--- config.mk ---
export PLATFORM = ihp-sg13g2
export DESIGN_NAME = launch_delay_monitor
export DESIGN_NICKNAME = d
export VERILOG_FILES = /design/src/rtl/adcc_timing_pkg.sv /design/src/rtl/sync_edge_det.sv /design/src/rtl/launch_delay_monitor.sv
export SDC_FILE = /design/constraint.sdc
export NUM_CORES = 1
export LEC_CHECK = 0
export BUFFER_PORTS_ARGS = -buffer_cell sg13g2_buf_2
export CORE_MARGIN = 22
export CORE_UTILIZATION = 45
export CTS_CLUSTER_DIAMETER = 60
export DETAILED_ROUTE_END_ITERATION = 6
export PLACE_DENSITY = 0.65
export SKIP_CTS_REPAIR_TIMING = 1
export SLEW_MARGIN = 40
export SYNTH_ARGS = -nofsm -noshare
export SYNTH_HDL_FRONTEND = slang
export SYNTH_SLANG_ARGS = --single-unit
export TNS_END_PERCENT = 5
--- constraint.sdc ---
create_clock -name Clk100MHz -period 1.45 [get_ports Clk100MHz]
set_input_delay 0.145 -clock Clk100MHz [delete_from_list [all_inputs] [get_ports Clk100MHz]]
set_output_delay 0.145 -clock Clk100MHz [all_outputs]
set_load 0.05 [all_outputs]
--- src/rtl/adcc_timing_pkg.sv ---
// Shared timing constants, FSM encodings and the statistics record layout
// for the SynchrM->LaunchM delay path.
package adcc_timing_pkg;

    localparam int                 TIMER_W      = 7;
    localparam logic [TIMER_W-1:0] TIMEOUT_CODE = 7'h7F;

    // Sized for the largest window (2^8 samples) so the record type is parameter-free.
    localparam int                 TMO_MAX_W    = 9;

    localparam logic [0:0]         ST_ARM       = 1'b0;
    localparam logic [0:0]         ST_ACCUM     = 1'b1;

    typedef struct packed {
        logic [TIMER_W-1:0]   avg;
        logic [TIMER_W-1:0]   min;
        logic [TIMER_W-1:0]   max;
        logic [TMO_MAX_W-1:0] timeouts;
        logic                 overrun;
    } stat_rec_t;

    function automatic logic out_of_window(input logic [TIMER_W-1:0] x,
                                           input logic [TIMER_W-1:0] lo,
                                           input logic [TIMER_W-1:0] hi);
        return (x < lo) || (x > hi);
    endfunction

endpackage

--- src/rtl/sync_edge_det.sv ---
// Two-flop synchroniser for an asynchronous strobe followed by a registered
// single-cycle pulse on its rising edge.
module sync_edge_det (
    input  logic i_clk,
    input  logic i_rst,
    input  logic i_async,
    output logic o_pulse
);

    logic r_sync1;
    logic r_sync2;
    logic r_prev;
    logic r_pulse;

    always_ff @(posedge i_clk) begin
        if (i_rst) begin
            r_sync1 <= 1'b0;
            r_sync2 <= 1'b0;
            r_prev  <= 1'b0;
            r_pulse <= 1'b0;
        end else begin
            r_sync1 <= i_async;
            r_sync2 <= r_sync1;
            r_prev  <= r_sync2;
            r_pulse <= r_sync2 & ~r_prev;
        end
    end

    assign o_pulse = r_pulse;

endmodule

--- src/rtl/launch_delay_monitor.sv ---
// Windowed statistics over the SynchrM->LaunchM delay samples, with per-sample
// range flagging and a sticky alarm for consecutive lost launches.
module launch_delay_monitor
    import adcc_timing_pkg::*;
#(
    parameter int AVG_LOG2   = 2,
    parameter int MISS_LIMIT = 4
) (
    input  logic               Clk100MHz,
    input  logic               Rst,
    input  logic               SynchrM,
    input  logic [7:0]         ResultTimer,
    input  logic [TIMER_W-1:0] LoLimit,
    input  logic [TIMER_W-1:0] HiLimit,
    input  logic               StatReady,
    output logic               StatValid,
    output logic [TIMER_W-1:0] StatAvg,
    output logic [TIMER_W-1:0] StatMin,
    output logic [TIMER_W-1:0] StatMax,
    output logic [AVG_LOG2:0]  StatTimeouts,
    output logic               StatOverrun,
    output logic               OutOfWindow,
    output logic               LaunchLost
);

    localparam int SUM_W = TIMER_W + AVG_LOG2;
    localparam int TMO_W = AVG_LOG2 + 1;

    logic                r_state;
    logic [TIMER_W-1:0]  r_x;
    logic                r_xStb;
    logic [SUM_W-1:0]    r_sum;
    logic [TIMER_W-1:0]  r_min;
    logic [TIMER_W-1:0]  r_max;
    logic [TMO_W-1:0]    r_tmo;
    logic [AVG_LOG2-1:0] r_cnt;
    stat_rec_t           r_rec;
    logic                r_valid;
    logic                r_oow;
    logic [7:0]          r_missCnt;
    logic                r_lost;

    logic                w_pulse;
    logic                w_isTmo;
    logic                w_doAccum;
    logic                w_lastSample;
    logic                w_load;
    logic                w_accept;
    logic [SUM_W-1:0]    w_sumNext;
    logic [TIMER_W-1:0]  w_minNext;
    logic [TIMER_W-1:0]  w_maxNext;
    logic [TMO_W-1:0]    w_tmoNext;
    logic [7:0]          w_missNext;
    logic [TMO_MAX_W:0]  w_unusedBits;

    sync_edge_det u_synchrEdge (
        .i_clk   (Clk100MHz),
        .i_rst   (Rst),
        .i_async (SynchrM),
        .o_pulse (w_pulse)
    );

    assign w_isTmo      = (r_x == TIMEOUT_CODE);
    assign w_doAccum    = r_xStb && (r_state == ST_ACCUM);
    assign w_lastSample = (r_cnt == '1);
    assign w_load       = w_doAccum && w_lastSample;
    assign w_accept     = r_valid && StatReady;
    assign w_sumNext    = r_sum + SUM_W'(r_x);
    assign w_minNext    = (r_x < r_min) ? r_x : r_min;
    assign w_maxNext    = (r_x > r_max) ? r_x : r_max;
    assign w_tmoNext    = r_tmo + TMO_W'(w_isTmo);
    assign w_missNext   = (r_missCnt == 8'hFF) ? r_missCnt : r_missCnt + 8'd1;

    always_ff @(posedge Clk100MHz) begin
        if (Rst) begin
            r_state   <= ST_ARM;
            r_x       <= '0;
            r_xStb    <= 1'b0;
            r_sum     <= '0;
            r_min     <= TIMEOUT_CODE;
            r_max     <= '0;
            r_tmo     <= '0;
            r_cnt     <= '0;
            r_oow     <= 1'b0;
            r_missCnt <= '0;
            r_lost    <= 1'b0;
        end else begin
            r_xStb <= w_pulse;
            if (w_pulse) begin
                r_x <= ResultTimer[TIMER_W-1:0];
            end

            // The first sample after reset refers to a stale timer result.
            if (r_xStb && (r_state == ST_ARM)) begin
                r_state <= ST_ACCUM;
            end

            r_oow <= w_doAccum && out_of_window(r_x, LoLimit, HiLimit);

            if (w_doAccum) begin
                r_cnt <= r_cnt + AVG_LOG2'(1);
                if (w_lastSample) begin
                    r_sum <= '0;
                    r_min <= TIMEOUT_CODE;
                    r_max <= '0;
                    r_tmo <= '0;
                end else begin
                    r_sum <= w_sumNext;
                    r_min <= w_minNext;
                    r_max <= w_maxNext;
                    r_tmo <= w_tmoNext;
                end

                if (w_isTmo) begin
                    r_missCnt <= w_missNext;
                    if (w_missNext >= 8'(MISS_LIMIT)) begin
                        r_lost <= 1'b1;
                    end
                end else begin
                    r_missCnt <= '0;
                end
            end
        end
    end

    // A fresh record always wins over an accept in the same cycle.
    always_ff @(posedge Clk100MHz) begin
        if (Rst) begin
            r_rec   <= '0;
            r_valid <= 1'b0;
        end else if (w_load) begin
            r_rec.avg      <= TIMER_W'(w_sumNext >> AVG_LOG2);
            r_rec.min      <= w_minNext;
            r_rec.max      <= w_maxNext;
            r_rec.timeouts <= TMO_MAX_W'(w_tmoNext);
            r_rec.overrun  <= r_valid && !StatReady;
            r_valid        <= 1'b1;
        end else if (w_accept) begin
            r_rec.overrun <= 1'b0;
            r_valid       <= 1'b0;
        end
    end

    assign StatValid    = r_valid;
    assign StatAvg      = r_rec.avg;
    assign StatMin      = r_rec.min;
    assign StatMax      = r_rec.max;
    assign StatTimeouts = r_rec.timeouts[TMO_W-1:0];
    assign StatOverrun  = r_rec.overrun;
    assign OutOfWindow  = r_oow;
    assign LaunchLost   = r_lost;

    assign w_unusedBits = {ResultTimer[7], r_rec.timeouts};

endmodule

--- ihp-sg13g2_excerpts/config.mk ---
# From ihp-sg13g2/config.mk (excerpt)
# The design's config.mk overrides what is set with ?=.
export DONT_USE_CELLS += \
sg13g2_lgcp_1 \
sg13g2_sighold \
sg13g2_slgcp_1 \
sg13g2_dfrbp_2
export IO_PLACER_V ?= Metal2
export IO_PLACER_H ?= Metal3
export MIN_ROUTING_LAYER    ?= Metal2
export MAX_ROUTING_LAYER    ?= Metal5
--- ihp-sg13g2_excerpts/tech.lef ---
# From ihp-sg13g2/lef/sg13g2_tech.lef (excerpt)
LAYER Metal1
  TYPE ROUTING ;
  DIRECTION HORIZONTAL ;
  PITCH 0.42 ;
  WIDTH 0.16 ;
END Metal1
LAYER Metal2
  TYPE ROUTING ;
  DIRECTION VERTICAL ;
  PITCH 0.48 ;
  WIDTH 0.20 ;
END Metal2
LAYER Metal3
  TYPE ROUTING ;
  DIRECTION HORIZONTAL ;
  PITCH 0.42 ;
  WIDTH 0.20 ;
END Metal3
LAYER Metal4
  TYPE ROUTING ;
  DIRECTION VERTICAL ;
  PITCH 0.48 ;
  WIDTH 0.20 ;
END Metal4
LAYER Metal5
  TYPE ROUTING ;
  DIRECTION HORIZONTAL ;
  PITCH 0.42 ;
  WIDTH 0.20 ;
END Metal5
# From ihp-sg13g2/lef/sg13g2_stdcell.lef (excerpt)
SITE CoreSite
  CLASS CORE ;
  SIZE 0.48 BY 3.78 ;
END CoreSite
--- ihp-sg13g2_excerpts/setRC.tcl ---
# From ihp-sg13g2/setRC.tcl (excerpt)
# Resistance in kohm and capacitance in pF, per um of wire. Final timing uses extracted values instead.
set_layer_rc -layer Metal2 -resistance 2.53519E-03 -capacitance 1.69121E-04
set_layer_rc -layer Metal3 -resistance 1.54329E-03 -capacitance 1.82832E-04
set_layer_rc -layer Metal4 -resistance 6.31424E-04 -capacitance 1.66454E-04
set_layer_rc -layer Metal5 -resistance 6.84051E-04 -capacitance 8.57431E-05
set_wire_rc -signal -resistance 2.07259E-03 -capacitance 1.73072E-04
set_wire_rc -clock -resistance 2.48603E-03 -capacitance 1.44812E-04
--- ihp-sg13g2_excerpts/cells.lib ---
/* Excerpt of the cell library that the flow read, with its values unchanged. Cells: for some kinds
   of gate, the type with the most instances after synthesis of run 1. It also covers part of the
   worst setup path after layout of run 1. Delay tables are given for some arcs of that path, cut to
   the rows and columns near its slews and loads. Where several tables fit an arc's edges, the
   slowest sets its delay; tables that set no delay on this path are left out. Further tables are
   examples, with their first few index points only. Everything else is left out. */
/* ihp-sg13g2/lib/sg13g2_stdcell_typ_1p20V_25C.lib */
library (sg13g2_stdcell_typ_1p20V_25C) {
  delay_model : table_lookup;
  capacitive_load_unit (1,pf);
  leakage_power_unit : "1pW";
  time_unit : "1ns";
  voltage_unit : "1V";
  nom_temperature : 25;
  nom_voltage : 1.2;
  operating_conditions (sg13g2_stdcell_typ_1p20V_25C) {
    process : 1;
    temperature : 25;
    voltage : 1.2;
  }
  lu_table_template (TIMING_DELAY_7x7ds1) {
    variable_1 : input_net_transition;
    variable_2 : total_output_net_capacitance;
  }
  power_lut_template (passive_POWER_7x1ds1) {
    variable_1 : input_transition_time;
  }
  cell (sg13g2_a221oi_1) {
    area : 14.5152;
    pin (Y) {
      direction : "output";
      function : "!((A1*A2)+(B1*B2)+C1)";
      max_capacitance : 0.3;
      timing () {
        related_pin : "B2";
        timing_sense : negative_unate;
        timing_type : combinational;
        when : "(A1 * !A2 * B1 * !C1)";
        cell_rise (TIMING_DELAY_7x7ds1) {
          index_1 ("0.0186, 0.0966");
          index_2 ("0.001, 0.0234, 0.039");
          values ( \
            "0.107336, 0.3069, 0.444153", \
            "0.136267, 0.33759, 0.475176" \
          );
        }
      }
    }
    pin (A1) {
      direction : "input";
      capacitance : 0.00296655;
      rise_capacitance : 0.00294125;
      fall_capacitance : 0.00299185;
    }
    pin (A2) {
      direction : "input";
      capacitance : 0.00300247;
      rise_capacitance : 0.00305076;
      fall_capacitance : 0.00295419;
    }
    pin (B1) {
      direction : "input";
      capacitance : 0.00292453;
      rise_capacitance : 0.00291621;
      fall_capacitance : 0.00293285;
    }
    pin (B2) {
      direction : "input";
      capacitance : 0.00302059;
      rise_capacitance : 0.00308525;
      fall_capacitance : 0.00295594;
    }
    pin (C1) {
      direction : "input";
      capacitance : 0.0028559;
      rise_capacitance : 0.00293337;
      fall_capacitance : 0.00277843;
    }
  }
  cell (sg13g2_and2_1) {
    area : 9.072;
    pin (X) {
      direction : "output";
      function : "(A*B)";
      max_capacitance : 0.3;
      timing () {
        related_pin : "B";
        timing_sense : positive_unate;
        timing_type : combinational;
        cell_fall (TIMING_DELAY_7x7ds1) {
          index_1 ("0.0186, 0.0966, 0.174");
          index_2 ("0.001, 0.0234");
          values ( \
            "0.0614448, 0.117965", \
            "0.0973659, 0.155017", \
            "0.120862, 0.179861" \
          );
        }
      }
    }
    pin (A) {
      direction : "input";
      capacitance : 0.00254256;
      rise_capacitance : 0.00254437;
      fall_capacitance : 0.00254074;
    }
    pin (B) {
      direction : "input";
      capacitance : 0.00253612;
      rise_capacitance : 0.0025895;
      fall_capacitance : 0.00248274;
    }
  }
  cell (sg13g2_buf_2) {
    area : 9.072;
    pin (X) {
      direction : "output";
      function : "A";
      max_capacitance : 0.6;
      timing () {
        related_pin : "A";
        timing_sense : positive_unate;
        timing_type : combinational;
        cell_rise (TIMING_DELAY_7x7ds1) {
          index_1 ("0.0966, 0.174, 0.3294, 0.6408");
          index_2 ("0.001, 0.0468, 0.078");
          values ( \
            "0.0935084, 0.164723, 0.20844", \
            "0.117733, 0.190429, 0.234213", \
            "0.152792, 0.229717, 0.272788", \
            "0.200937, 0.287749, 0.330368" \
          );
        }
      }
    }
    pin (A) {
      direction : "input";
      capacitance : 0.00261926;
      rise_capacitance : 0.002663;
      fall_capacitance : 0.00257552;
    }
  }
  cell (sg13g2_dfrbpq_1) {
    area : 48.9888;
    cell_leakage_power : 510.516;
    pin (Q) {
      direction : "output";
      function : "IQ";
      max_capacitance : 0.3;
    }
    pin (CLK) {
      direction : "input";
      capacitance : 0.00276968;
      rise_capacitance : 0.00296935;
      fall_capacitance : 0.00253673;
      internal_power () {
        rise_power (passive_POWER_7x1ds1) {
          index_1 ("0.0186, 0.0966");
          values ( \
            "0.0110468, 0.0106605" \
          );
        }
      }
    }
    pin (D) {
      direction : "input";
      capacitance : 0.00141962;
      rise_capacitance : 0.00140953;
      fall_capacitance : 0.00142972;
    }
    pin (RESET_B) {
      direction : "input";
      capacitance : 0.00508666;
      rise_capacitance : 0.00509659;
      fall_capacitance : 0.00507838;
    }
    ff (IQ,IQN) {
      clear : "RESET_B'";
      clocked_on : "CLK";
      next_state : "D";
    }
  }
  cell (sg13g2_dfrbpq_2) {
    area : 50.8032;
    pin (Q) {
      direction : "output";
      function : "IQ";
      max_capacitance : 0.6;
      timing () {
        related_pin : "CLK";
        timing_sense : non_unate;
        timing_type : rising_edge;
        cell_fall (TIMING_DELAY_7x7ds1) {
          index_1 ("0.0186, 0.0966, 0.174");
          index_2 ("0.001, 0.0468");
          values ( \
            "0.166796, 0.229169", \
            "0.204373, 0.266674", \
            "0.229688, 0.291984" \
          );
        }
      }
    }
    pin (CLK) {
      direction : "input";
      capacitance : 0.00277906;
      rise_capacitance : 0.00297907;
      fall_capacitance : 0.00254571;
    }
    pin (D) {
      direction : "input";
      capacitance : 0.00142328;
      rise_capacitance : 0.00141333;
      fall_capacitance : 0.00143324;
    }
    pin (RESET_B) {
      direction : "input";
      capacitance : 0.00513072;
      rise_capacitance : 0.00514108;
      fall_capacitance : 0.00512209;
    }
    ff (IQ,IQN) {
      clear : "RESET_B'";
      clocked_on : "CLK";
      next_state : "D";
    }
  }
  cell (sg13g2_nand2_1) {
    area : 7.2576;
    cell_leakage_power : 81.2456;
    pin (Y) {
      direction : "output";
      function : "!(A*B)";
      max_capacitance : 0.3;
    }
    pin (A) {
      direction : "input";
      capacitance : 0.00288593;
      rise_capacitance : 0.00292764;
      fall_capacitance : 0.00284422;
    }
    pin (B) {
      direction : "input";
      capacitance : 0.00297812;
      rise_capacitance : 0.00309603;
      fall_capacitance : 0.0028602;
    }
  }
  cell (sg13g2_o21ai_1) {
    area : 9.072;
    cell_leakage_power : 126.64;
    pin (Y) {
      direction : "output";
      function : "!((A1+A2)*B1)";
      max_capacitance : 0.3;
      timing () {
        related_pin : "A2";
        timing_sense : negative_unate;
        timing_type : combinational;
        cell_fall (TIMING_DELAY_7x7ds1) {
          index_1 ("0.0186, 0.0966, 0.174");
          index_2 ("0.001, 0.0234, 0.039");
          values ( \
            "0.0393224, 0.133673, 0.19786", \
            "0.0625656, 0.168741, 0.233757", \
            "0.0752713, 0.197652, 0.26575" \
          );
        }
      }
    }
    pin (A1) {
      direction : "input";
      capacitance : 0.00337155;
      rise_capacitance : 0.00346418;
      fall_capacitance : 0.00327892;
    }
    pin (A2) {
      direction : "input";
      capacitance : 0.0033406;
      rise_capacitance : 0.00352754;
      fall_capacitance : 0.00315366;
    }
    pin (B1) {
      direction : "input";
      capacitance : 0.00320963;
      rise_capacitance : 0.00329962;
      fall_capacitance : 0.00311964;
    }
  }
  cell (sg13g2_or2_1) {
    area : 9.072;
    pin (X) {
      direction : "output";
      function : "(A+B)";
      max_capacitance : 0.3;
      timing () {
        related_pin : "B";
        timing_sense : positive_unate;
        timing_type : combinational;
        cell_fall (TIMING_DELAY_7x7ds1) {
          index_1 ("0.0186, 0.0966");
          index_2 ("0.001, 0.0234");
          values ( \
            "0.0860163, 0.150795", \
            "0.117977, 0.183621" \
          );
        }
      }
    }
    pin (A) {
      direction : "input";
      capacitance : 0.00246875;
      rise_capacitance : 0.0024593;
      fall_capacitance : 0.00247819;
    }
    pin (B) {
      direction : "input";
      capacitance : 0.00229712;
      rise_capacitance : 0.00234896;
      fall_capacitance : 0.00224527;
    }
  }
  cell (sg13g2_xnor2_1) {
    area : 14.5152;
    pin (Y) {
      direction : "output";
      function : "!(A^B)";
      max_capacitance : 0.3;
      timing () {
        related_pin : "A";
        timing_sense : positive_unate;
        timing_type : combinational;
        when : "B";
        cell_fall (TIMING_DELAY_7x7ds1) {
          index_1 ("0.0186, 0.0966, 0.174");
          index_2 ("0.001, 0.0234");
          values ( \
            "0.071193, 0.16795", \
            "0.106734, 0.203694", \
            "0.130174, 0.227612" \
          );
        }
      }
    }
    pin (A) {
      direction : "input";
      capacitance : 0.00562179;
      rise_capacitance : 0.00565498;
      fall_capacitance : 0.0055886;
    }
    pin (B) {
      direction : "input";
      capacitance : 0.00508831;
      rise_capacitance : 0.00510961;
      fall_capacitance : 0.00506701;
    }
  }
}
Word level (Yosys, flattened, before mapping)
Cells that the tools add are included.
Cells by class
  $add $sub $neg: 4
  magnitude comparators: 5
  equal/unequal tests: 3
  mux-type cells: 11
  bitwise operators: 3
  reduce and logical (&&, ||, !) cells: 10
Operator list (count)
  7-bit two-way mux: 4
  8-bit two-way mux: 2
  7-bit greater-than comparator: 2
  7-bit less-than comparator: 2
  9-bit by 7-bit adder with 9-bit output: 1
  9-bit two-way mux: 1
  8-bit by 1-bit adder with 8-bit output (second input constant): 1
  8-bit == test (second input constant): 1
  8-bit by 3-bit greater-or-equal comparator with 1-bit output (second input constant): 1
  7-bit == test (second input constant): 1
  1-bit logical AND: 6
  3-bit by 1-bit adder with 3-bit output: 1
  1-bit two-way mux: 3
  3-bit two-way mux: 1
  3-bit AND reduction: 1
  2-bit by 1-bit adder with 2-bit output (second input constant): 1
  2-bit == test (second input constant): 1
  1-bit NOT: 2
  2-bit nonzero test: 1
  1-bit AND: 1
  1-bit zero test: 1
  1-bit logical OR: 1
Word-level totals
  flip-flop bits (word level): 77
  bits of input ports: 26
  logic and storage cells: 57

Longest topological paths before layout
Gate-level depths: netlist of run 1.
  depth after elaboration: 4
  mapped depth: 10
  gate-level depth less buffers: 7

Cells and area by module
From an unflattened synthesis of run 1, not the netlist that was laid out.
Unflattened totals
  cell total of the unflattened synthesis: 521
  area total of the unflattened synthesis: 7973.4 um2
By module, submodules not included
  launch_delay_monitor: instances 1, cells each 512, area an instance 7730.3 um2, sequential area each 3576.2 um2
  sync_edge_det: instances 1, cells each 9, area an instance 243.1 um2, sequential area each 196.0 um2

Worst setup path after synthesis of run 1
OpenSTA, ideal clock, no wires.
  path kind: register -> register
  start point: reg r_x[1]
  end point: reg r_sum[6]
  setup time: 126 ps
  arrival time: 1210 ps
  required time: 1324 ps
  slack: 113 ps
  stages on the path, launching flop included: 11
  buffers on the path: 3
  cells stage by stage: dfrbpq_1 buf_16 nor2_2 o21ai_1 a221oi_1 buf_4 o21ai_1 buf_4 xnor2_1 or3_1 a21oi_1
On the way
  cells in the longest elaborated chain, start to end: 2
Ends and longest elaborated chain
  start: declaration: line launch_delay_monitor.sv:30  | logic [TIMER_W-1:0] r_x;
  start signal: assignment: line launch_delay_monitor.sv:90  | r_x <= ResultTimer[TIMER_W-1:0];
  9-bit by 7-bit adder with 9-bit output: line launch_delay_monitor.sv:68  | assign w_sumNext = r_sum + SUM_W'(r_x);
  9-bit two-way mux: line launch_delay_monitor.sv:102  | if (w_lastSample) begin
  end signal: assignment: line launch_delay_monitor.sv:108  | r_sum <= w_sumNext;
  end: declaration: line launch_delay_monitor.sv:32  | logic [SUM_W-1:0] r_sum;
No other way between the ends.
A chain may end at the register's enable or synchronous reset.

Worst setup path in the final report of run 1
  start point: reg r_x[2]
  end point: reg r_rec (netlist bit StatAvg[3])
On the way
  cells in the longest elaborated chain, start to end: 1
Ends and longest elaborated chain
  9-bit by 7-bit adder with 9-bit output: line launch_delay_monitor.sv:68
  end: declaration: line launch_delay_monitor.sv:37  | stat_rec_t r_rec;
No other way between the ends.

Use of the excerpt's cells after synthesis of run 1
Instances and area
  dfrbpq_1: count 77, area of all instances 3772.1 um2
  o21ai_1: count 64, area of all instances 580.6 um2
  nand2_1: count 48, area of all instances 348.4 um2
  and2_1: count 12, area of all instances 108.9 um2
  xnor2_1: count 11, area of all instances 159.7 um2
  buf_2: count 10, area of all instances 90.7 um2
  a221oi_1: count 9, area of all instances 130.6 um2
  or2_1: count 5, area of all instances 45.4 um2
  other types (25): count 293, area of all instances 2791.5 um2
  all cells: count 529, area of all instances 8027.9 um2

Worst setup path after layout of run 1, arc by arc
Loads are pin plus wire capacitance. Wire resistance can move a delay away from a plain table lookup.
Start of the path
  path kind: register -> register
  clock arrival at the launching flip-flop: 0.3247 ns
Arcs
  dfrbpq_2: arc CLK -> Q, edges rise -> fall, input wire delay 0.0000 ns, input transition 0.0338 ns, fanout 6, load 0.0218 pF, cell delay 0.2022 ns
  or2_1: arc B -> X, edges fall -> fall, input wire delay 0.0004 ns, input transition 0.0459 ns, fanout 3, load 0.0104 pF, cell delay 0.1245 ns
  and2_1: arc B -> X, edges fall -> fall, input wire delay 0.0000 ns, input transition 0.0484 ns, fanout 1, load 0.0047 pF, cell delay 0.0846 ns
  a221oi_1: arc B2 -> Y, edges fall -> rise, input wire delay 0.0000 ns, input transition 0.0265 ns, fanout 2, load 0.0136 pF, cell delay 0.2222 ns
  buf_2: arc A -> X, edges rise -> rise, input wire delay 0.0004 ns, input transition 0.2282 ns, fanout 5, load 0.0223 pF, cell delay 0.1644 ns
  o21ai_1: arc A2 -> Y, edges rise -> fall, input wire delay 0.0002 ns, input transition 0.0611 ns, fanout 1, load 0.0085 pF, cell delay 0.0856 ns
  xnor2_1: arc A -> Y, edges fall -> fall, input wire delay 0.0001 ns, input transition 0.0707 ns, fanout 3, load 0.0141 pF, cell delay 0.1516 ns
  xor2_1: arc A -> X, edges fall -> fall, input wire delay 0.0002 ns, input transition 0.1051 ns, fanout 1, load 0.0038 pF, cell delay 0.1267 ns
  o21ai_1: arc A1 -> Y, edges fall -> rise, input wire delay 0.0000 ns, input transition 0.0582 ns, fanout 1, load 0.0047 pF, cell delay 0.1077 ns
End of the path
  arrival time: 1.5955 ns
  required time: 1.6512 ns
  slack: 0.0557 ns

==> results.cfg, run 1 <==
[routing]
ant_nets = 0
metal2_length_mm = 8.205
wl_per_cell_um = 22.71
wl_metal4_um = 701
drc_errors = 0
via_per_inst = 5.769
num_vias = 4102
drt_iter0_drc = 216
wl_mm = 16.15
wl_metal3_mm = 7.217
drt-pass1-iter-count = 4

[synthesis]
syn_avg_cell_area_um2 = 15.18
synth_top_area_frac = 0.4699
synthTopCellsByArea = dfrbpq_1 47%, o21ai_1 7.2%, a21oi_1 5.2%, nand2_1 4.3%, nand2b_1 3.3%
yosysTopAreaCell = dfrbpq_1
yosysUniqueCellTypes = 33
synthesis.area_um2 = 8029
yosys_warnings = 1
ys_seq_elements = 77
synth_cells = 529
seq_area_frac_synth = 0.4699
synth_flop_cell = dfrbpq_1

[power_and_ir_drop]
ir_drop_uv = 3846
leakagePower_nw = 528.1
power_density_nw_per_um2 = 455.7

[clock_network]
htree_levels = 4
cts_made_buffers = 17
cts.clk_slew.worst_paths_ns = 0.03
clock-sinks = 77
clock_path_buffers = 2
cts_tree = done
cts-root-buf = buf_4
clk_latency_ns = 0.34

[setup_path]
cp_top_family = compound AO/OA/AOI/OAI gates
cp_max_fo = 6
crit_buf_inv = 1
cp-start-kind = flip-flop
cp.required_ns = 1.65
worstPathCellList = or2_1 > and2_1 > a221oi_1 > buf_2 > o21ai_1 > xnor2_1 > xor2_1 > o21ai_1
arrival_ns = 1.60
crit_type = flip-flop to flip-flop
critPathCaptureType = flip-flop
cp_slowest_cell = a221oi_1
cpPeakStageDelay_ns = 0.22
crit_top_cell = o21ai_1

[global_route]
grt_max_degree = 17
grt_pass1_wl_mm = 25.26
antenna_found_initial = 0
grt.overflow.total = 0
track_usage = 0.07003
grt_pass1_vias = 4052

[layout]
finalNonFillerCells = 711
area_growth_pct = 21.06
drive_gt1_frac = 0.1252
final_nets = 736
final_core_util = 0.5506
antenna_cells = 0

[floorplan]
rows = 35
io_pins = 54
die-height_um = 177.6
die_area_um2 = 31530
die_x_um = 177.6
start_util = 0.4548
taps = 0
coreArea_um2 = 17650

[placement]
gp_congestion = 0.5112
post-place-ws_ns = -0.01424
post-place-cells = 680
io_buffers = 52
dp.final_hpwl_mm = 12.49

[outcome]
status = finished with violations
violations = max-fanout violations

[sta]
fin_tns_setup_ns = 0
finalHoldViolCount = 0
fin_ws_ns = 0.05571
fmax_mhz = 717.2
layout_min_cycle_time_ns = 1.394
fanout_violations = 1
skew_ns = 0.01396
relSlewSlack = 0.8986
finalCritPeriodShare = 0.9616
rsz0062_at_grt = true
finalMaxSlewViolations = 0
worstMarginPinSlew_ns = 0.2542
setup_viol = 0

[job]
maxCapViolCount = 0

[hold_path]
hold_class = primary input to flip-flop
==> routing by layer <==
layer   global-route usage  vias to the layer above  part of all wire
Metal1                   -                     2164                 -
Metal2              0.1782                     1819              0.51
Metal3              0.1097                      116              0.45
Metal4           0.0004368                        3             0.043
Metal5                   0                        -            0.0013
==> final cells by class <==
class,count,area [µm²]
multi-input cells,381,3701
flip-flops and latches,77,3781
fillers,1059,7934
tie cells,77,558.8
inverters,25,137.9
clock inverters,3,16.33
clock buffers,17,391.9
repair buffers,131,1132
==> layout by cell type, fill, tap and decap left out, drive strengths merged, types with 9 or more instances in the layout <==
cell,instances
a21oi,47
a221oi,9
a22oi,22
and2,12
buf,142
dfrbpq,77
inv,28
nand2,49
nand2b,29
nand3,10
nand4,11
nor2,36
nor2b,19
nor3,19
o21ai,64
tiehi,77
xnor2,11
==> state kept, by name, indices dropped and copies added, names as in the netlist, 7 cells and up <==
signal and flops:
StatMax 7, r_max 7, r_sum 9, r_missCnt 8
r_x 7, StatMin 7, StatAvg 7, r_min 7
==> worst min-delay path, stage by stage <==
cell and delay, ns:
buf_2 0.06, nand2_1 0.04, a21oi_1 0.05
==> cells by family after synthesis <==
family / Yosys count / synth area share
xor gates and xnor gates: 19 / 0.03435
muxes: 8 / 0.01808
other: 1 / 0.0009040
and+or+nand+nor: 204 / 0.2228
DFF: 77 / 0.4699
buffers and inverters: 70 / 0.06916
AOI/OAI and AO/OA: 150 / 0.1848
==> synthesized netlist by cell type (9+ instances only) <==
master	instances
dfrbpq_1	77
o21ai_1	64
nand2_1	48
a21oi_1	46
nor2_1	35
buf_1	29
nand2b_1	29
inv_1	25
a22oi_1	22
nor2b_1	19
nor3_1	16
and2_1	12
nand4_1	11
xnor2_1	11
buf_2	10
nand3_1	10
a221oi_1	9
==> stage by stage <==
step                      hold WS (ns)  power [mW]  cell area (µm²)
after floorplan                 0.2144       2.985             8580
after global placement          0.2184       3.036             9155
after detailed placement        0.2214       3.038             9155
after CTS                     -0.06534       4.458             9564
after global routing        0.00001488       4.568             9720
final                         0.004528       4.429             9720
==> final timing paths <==
check / start / end / slack [ns] / depth (start not counted)
worst min-delay path: ResultTimer[2] / r_x[2] / 0.005 / 3
worst max register to register: r_x[2] / StatAvg[3] / 0.06 / 8
worst max-delay path: r_x[2] / StatAvg[3] / 0.06 / 8
worst min register to register: u_synchrEdge.r_prev / u_synchrEdge.o_pulse / 0.23 / 1
==> power by group <==
group,total (mW),switching [mW],internal [mW]
Clock,1.41,0.569,0.837
Combinational,0.162,0.0959,0.0661
Sequential,2.86,0.00592,2.85
Total,4.43,0.671,3.76
Power figures use the tool's default switching activity.
==> run 2, diff against run 1 <==
- REMOVE_ABC_BUFFERS: default -> 1
==> run 2 against run 1 <==
Against the previous run: the run still ends with max-fanout violations unresolved; via count decreased by 0.78%; cell area increased by 0.93%; die area unchanged; non-clock buffer count increased by 1; cell count increased by 0.14%; flip-flop and latch count unchanged; wire length decreased by 2.8%; maximum frequency increased by 1.8%; sequential share of layout area decreased by 0.42 points; first-iteration DRC count increased by 6.0%; global-route usage about the same; worst hold slack improved by 0.014 ns; largest power group unchanged.
==> results.cfg, run 2 (synthesis results as in run 1) <==
[layout]
final_core_util = 0.5557
antenna_cells = 0
drive_gt1_frac = 0.1390
reg.largest.list = r_sum: 9 flops, r_missCnt: 8 flops
layout_commonest_cell = tiehi
largest_reg_flops = 9
layout_common_cells = 77 x tiehi, 75 x dfrbpq_1, 66 x buf_2
final_nets = 737
area_growth_pct = 22.19
largest-register = r_sum
finalNonFillerCells = 712

[routing]
drc_errors = 0
ant_nets = 0
num_vias = 4070
metal2_length_mm = 8.281
wl_metal3_mm = 6.918
via_per_inst = 5.716
wl_per_cell_um = 22.04
drt-pass1-iter-count = 4
drt_iter0_drc = 229
wl_mm = 15.69
wl_metal4_um = 485

[clock_network]
clock-sinks = 77
cts_tree = done
cts_made_buffers = 17
cts.clk_slew.worst_paths_ns = 0.03
clk_latency_ns = 0.34
cts-root-buf = buf_4
clock_path_buffers = 2
htree_levels = 4

[hold_path]
hold_end = r_x[2]
hold_class = primary input to flip-flop
min_path_cells = 3
hp-start = ResultTimer[2]

[setup_path]
cp.required_ns = 1.66
cp_max_fo = 8
r2r_setup_slack_ns = 0.08
rr_endpoint = r_sum[5]
crit_type = flip-flop to flip-flop
critPathCaptureType = flip-flop
cp-start-kind = flip-flop
r2r_cells = 8
r2r_start = r_x[1]
arrival_ns = 1.58

[placement]
gp_congestion = 0.4998
io_buffers = 52
post-place-cells = 677
post-place-ws_ns = -0.009040
dp.final_hpwl_mm = 12.21

[global_route]
grt_max_degree = 17
antenna_found_initial = 0
grt_pass1_wl_mm = 25.33
grt_pass1_vias = 4120
track_usage = 0.07022
grt.overflow.total = 0

[sta]
finalHoldViolCount = 0
layout_min_cycle_time_ns = 1.369
rsz0062_at_grt = true
setup_viol = 0
fmax_mhz = 730.3
finalCritPeriodShare = 0.9443
finalMaxSlewViolations = 0
worstMarginPinSlew_ns = 0.2568
skew_ns = 0.01284
fin_tns_setup_ns = 0
relSlewSlack = 0.8976
fin_ws_ns = 0.08073
fanout_violations = 1

[floorplan]
coreArea_um2 = 17650
die-height_um = 177.6
taps = 0
die_area_um2 = 31530
start_util = 0.4548
rows = 35
die_x_um = 177.6
io_pins = 54

[power_and_ir_drop]
leakagePower_nw = 527.7
power_density_nw_per_um2 = 452.3
ir_drop_uv = 7727

[outcome]
status = finished with violations
violations = max-fanout violations

[job]
maxCapViolCount = 0
## run 2: layout make-up
cell class                      count  area (µm²)
Tie cell                           77       558.8
Clock inverter                      3       16.33
Timing Repair Buffer              132        1216
Fill cell                        1037        7844
Sequential cell                    77        3776
Clock buffer                       17       391.9
Multi-Input combinational cell    381        3716
Inverter                           25       136.1
## run 2: metrics by stage
stage	area (µm²)	hold slack, ns	power, mW
after floorplan	8161	0.1977	2.965
after global placement	9145	0.2206	3.033
after detailed placement	9145	0.2271	3.034
after CTS	9553	-0.07286	4.456
after global routing	9810	0.01042	4.580
final	9810	0.01809	4.437
## run 2: worst max-delay path by stage
stage	from	end	cells past startpoint
2_1_floorplan	r_xStb	StatAvg[6]	6
3_3_place_gp	r_x[1]	StatAvg[6]	7
3_5_place_dp	r_x[1]	r_max[1]	7
4_1_cts	r_x[1]	r_max[1]	7
5_1_grt	r_x[1]	r_max[1]	7
6_report	r_x[1]	r_sum[5]	8
## run 2: per-layer routing
| metal | part of all wire | track usage |
|---|---|---|
| Metal2 | 0.53 | 0.1771 |
| Metal3 | 0.44 | 0.1115 |
| Metal4 | 0.031 | 0 |
| Metal5 | 0.00032 | 0 |
## run 2: critical path: stages (launching register included)
cell      delay (ns)
dfrbpq_2        0.23
nor2_2          0.08
o21ai_1         0.08
a221oi_1        0.24
buf_2           0.16
o21ai_1         0.08
xnor2_1         0.14
or3_1           0.15
a21oi_1         0.07
## run 2: report_power, final
| group | total [mW] | internal (mW) | switching [mW] |
|---|---|---|---|
| Combinational | 0.168 | 0.0733 | 0.0946 |
| Sequential | 2.86 | 2.85 | 0.00658 |
| Clock | 1.41 | 0.838 | 0.570 |
==> run 3, diff against run 2 <==
- ABC_AREA: default -> 1
- CORE_MARGIN: 22 -> default
- PLACE_DENSITY: 0.65 -> 0.66
==> run 3 against run 2 <==
Against the previous run: the flow still finishes with violations (max-fanout violations); worst hold slack better by 0.0090 ns; register-to-register slack gained 0.02 ns; via count decreased by 15%; die area is 17% lower; global-route usage is 0.051 points higher; clock skew is 0.0068 ns lower; flip-flop and latch count unchanged; wire length decreased by 16%; power grew 0.22%; synthesized cell count shrank 10%; combinational power increased by 12%; cell area is 9.4% lower; largest cell class unchanged.
==> results.cfg, run 3 <==
[setup_path]
cp_top_family = compound AO/OA/AOI/OAI gates
crit_type = flip-flop to flip-flop
arrival_ns = 1.56
worstPathCellList = inv_4 > nor2_1 > o21ai_1 > nand2_1 > nand2_1 > a22oi_1 > o21ai_1 > o21ai_1 > buf_2 > nand2_1 > o21ai_1 > nand2b_1 > a21oi_1
cp_max_fo = 7
crit_buf_inv = 2
r2r_start = r_x[0]
critPathCaptureType = flip-flop
startpoint = r_x[0]
crit_top_cell = o21ai_1
cp_slowest_cell = dfrbpq_2
cp-start-kind = flip-flop
cpPeakStageDelay_ns = 0.22
cp.required_ns = 1.66

[layout]
finalNonFillerCells = 654
layout_common_cells = 98 x nand2_1, 77 x tiehi, 73 x dfrbpq_1
final-seq-area_um2 = 3779
final_nets = 679
multi_input_area_um2 = 2932
drive_gt1_frac = 0.1590
antenna_cells = 0
largest-register = r_sum
reg.largest.list = r_sum: 9 flops, r_missCnt: 8 flops
nFillCells = 912
layout_commonest_cell = nand2_1
largest_reg_flops = 9
area_growth_pct = 23.42

[clock_network]
cts_tree = done
cts-root-buf = buf_4
clk_latency_ns = 0.33
clock_path_buffers = 2
cts_made_buffers = 17
cts.clk_slew.worst_paths_ns = 0.03
htree_levels = 4
clock-sinks = 77

[hold_path]
hp-start = ResultTimer[4]
hold_class = primary input to flip-flop

[synthesis]
yosysUniqueCellTypes = 27
synth_flop_cell = dfrbpq_1
syn_avg_cell_area_um2 = 15.14
ys_seq_elements = 77
yosysTopAreaCell = dfrbpq_1
synth_cells = 476
yosys_warnings = 1
synth_common_cells = 98 x nand2_1, 77 x dfrbpq_1, 60 x o21ai_1, 50 x inv_1, 45 x a21oi_1
yosysMostFrequentCell = nand2_1
synth_top_area_frac = 0.5236
synthesis.area_um2 = 7205
synthTopCellsByArea = dfrbpq_1 52%, nand2_1 9.9%, o21ai_1 7.6%, a21oi_1 5.7%, inv_1 3.8%
seq_area_frac_synth = 0.5236

[floorplan]
die_x_um = 161.5
start_util = 0.4575
rows = 33
taps = 0
coreArea_um2 = 15750
io_pins = 54
die-height_um = 161.5
die_area_um2 = 26090

[sta]
whs_ns = 0.02705
setup_viol = 0
layout_min_cycle_time_ns = 1.350
rsz0062_at_grt = true
finalCritPeriodShare = 0.9310
worstMarginPinSlew_ns = 0.2036
relSlewSlack = 0.9188
fanout_violations = 1
fmax_mhz = 740.8
finalMaxSlewViolations = 0
skew_ns = 0.006002
finalHoldViolCount = 0

[routing]
drt_iter0_drc = 153
drt-pass1-iter-count = 4
drc_errors = 0
wl_per_cell_um = 20.04
via_per_inst = 5.284
wl_mm = 13.11
ant_nets = 0
num_vias = 3456

[placement]
dp.final_hpwl_mm = 10.21
io_buffers = 52
gp_congestion = 0.4771
post-place-cells = 630

[global_route]
grt.overflow.total = 0
track_usage = 0.07073
grt_max_degree = 17
grt_pass1_vias = 3379
grt_pass1_wl_mm = 21.14
antenna_found_initial = 0

[outcome]
status = finished with violations
violations = max-fanout violations

[power_and_ir_drop]
power_density_nw_per_um2 = 500.1
ir_drop_uv = 10660
leakagePower_nw = 464.0

[job]
maxCapViolCount = 0
-- run 3: changes by cell type after synthesis, sizes merged, moves of 8 or more --
cell and change:
nand4 -9, nand2 +61, mux2 -8, buf -25
nor3 -13, inv +27, and2 -12, nand2b -21
nor2b -13
-- run 3: layout make-up --
type,count,share of cell area
Sequential cell,77,0.4250
Timing Repair Buffer,103,0.1037
Clock inverter,3,0.001836
Tie cell,77,0.06284
Multi-Input combinational cell,325,0.3297
Clock buffer,17,0.04407
Inverter,52,0.03285
-- run 3: cells by family (layout without fill, tap and decap cells) --
| logic type | count (synthesis) | count (layout) | share of synthesized area |
|---|---|---|---|
| buffers and inverters | 73 | 175 | 0.07228 |
| AND/OR/NAND/NOR | 179 | 179 | 0.1974 |
| AO/OA/AOI/OAI | 128 | 128 | 0.1694 |
| flip-flops | 77 | 77 | 0.5236 |
| other | 1 | 77 | 0.001007 |
| XOR/XNOR | 18 | 18 | 0.03627 |
-- run 3: worst paths after layout --
path,endpoint,slack (ns),cells after the start
setup / recovery,r_max[1],0.10,13
hold / removal,r_x[4],0.03,3
setup reg to reg,r_max[1],0.10,13
hold reg to reg,u_synchrEdge.o_pulse,0.24,1
-- run 3: worst reg2reg max path, stage by stage, from the launching register on --
cell,delay (ns)
dfrbpq_2,0.22
inv_4,0.06
nor2_1,0.07
o21ai_1,0.06
nand2_1,0.04
nand2_1,0.06
a22oi_1,0.09
o21ai_1,0.09
o21ai_1,0.09
buf_2,0.16
nand2_1,0.07
o21ai_1,0.06
nand2b_1,0.10
a21oi_1,0.06
-- run 3: metal layers --
layer	track usage	wire [µm]	up-vias
Metal5	0	0	-
Metal4	0.0008684	486	0
Metal3	0.1078	5596	73
Metal2	0.1830	7025	1488
Metal1	-	-	1895
-- run 3: power by group --
group / internal (mW) / total (mW) / switching (mW)
sequential: 2.86 / 2.87 / 0.00625
combinational: 0.0699 / 0.188 / 0.118
clock: 0.837 / 1.39 / 0.557
-- run 3: stage by stage --
step | utilization | setup WS, ns | instance area, µm² | TNS [ns] | total power, mW
floorplan | - | -0.3081 | 7523 | -4.788 | 2.987
global placement | 0.5312 | 0.1066 | 8364 | 0 | 3.063
detailed placement | 0.5312 | 0.06174 | 8364 | 0 | 3.066
CTS | 0.5571 | 0.05206 | 8773 | 0 | 4.463
global route | 0.5647 | -0.01815 | 8892 | -0.04996 | 4.588
finish | 0.5647 | 0.1001 | 8892 | 0 | 4.447
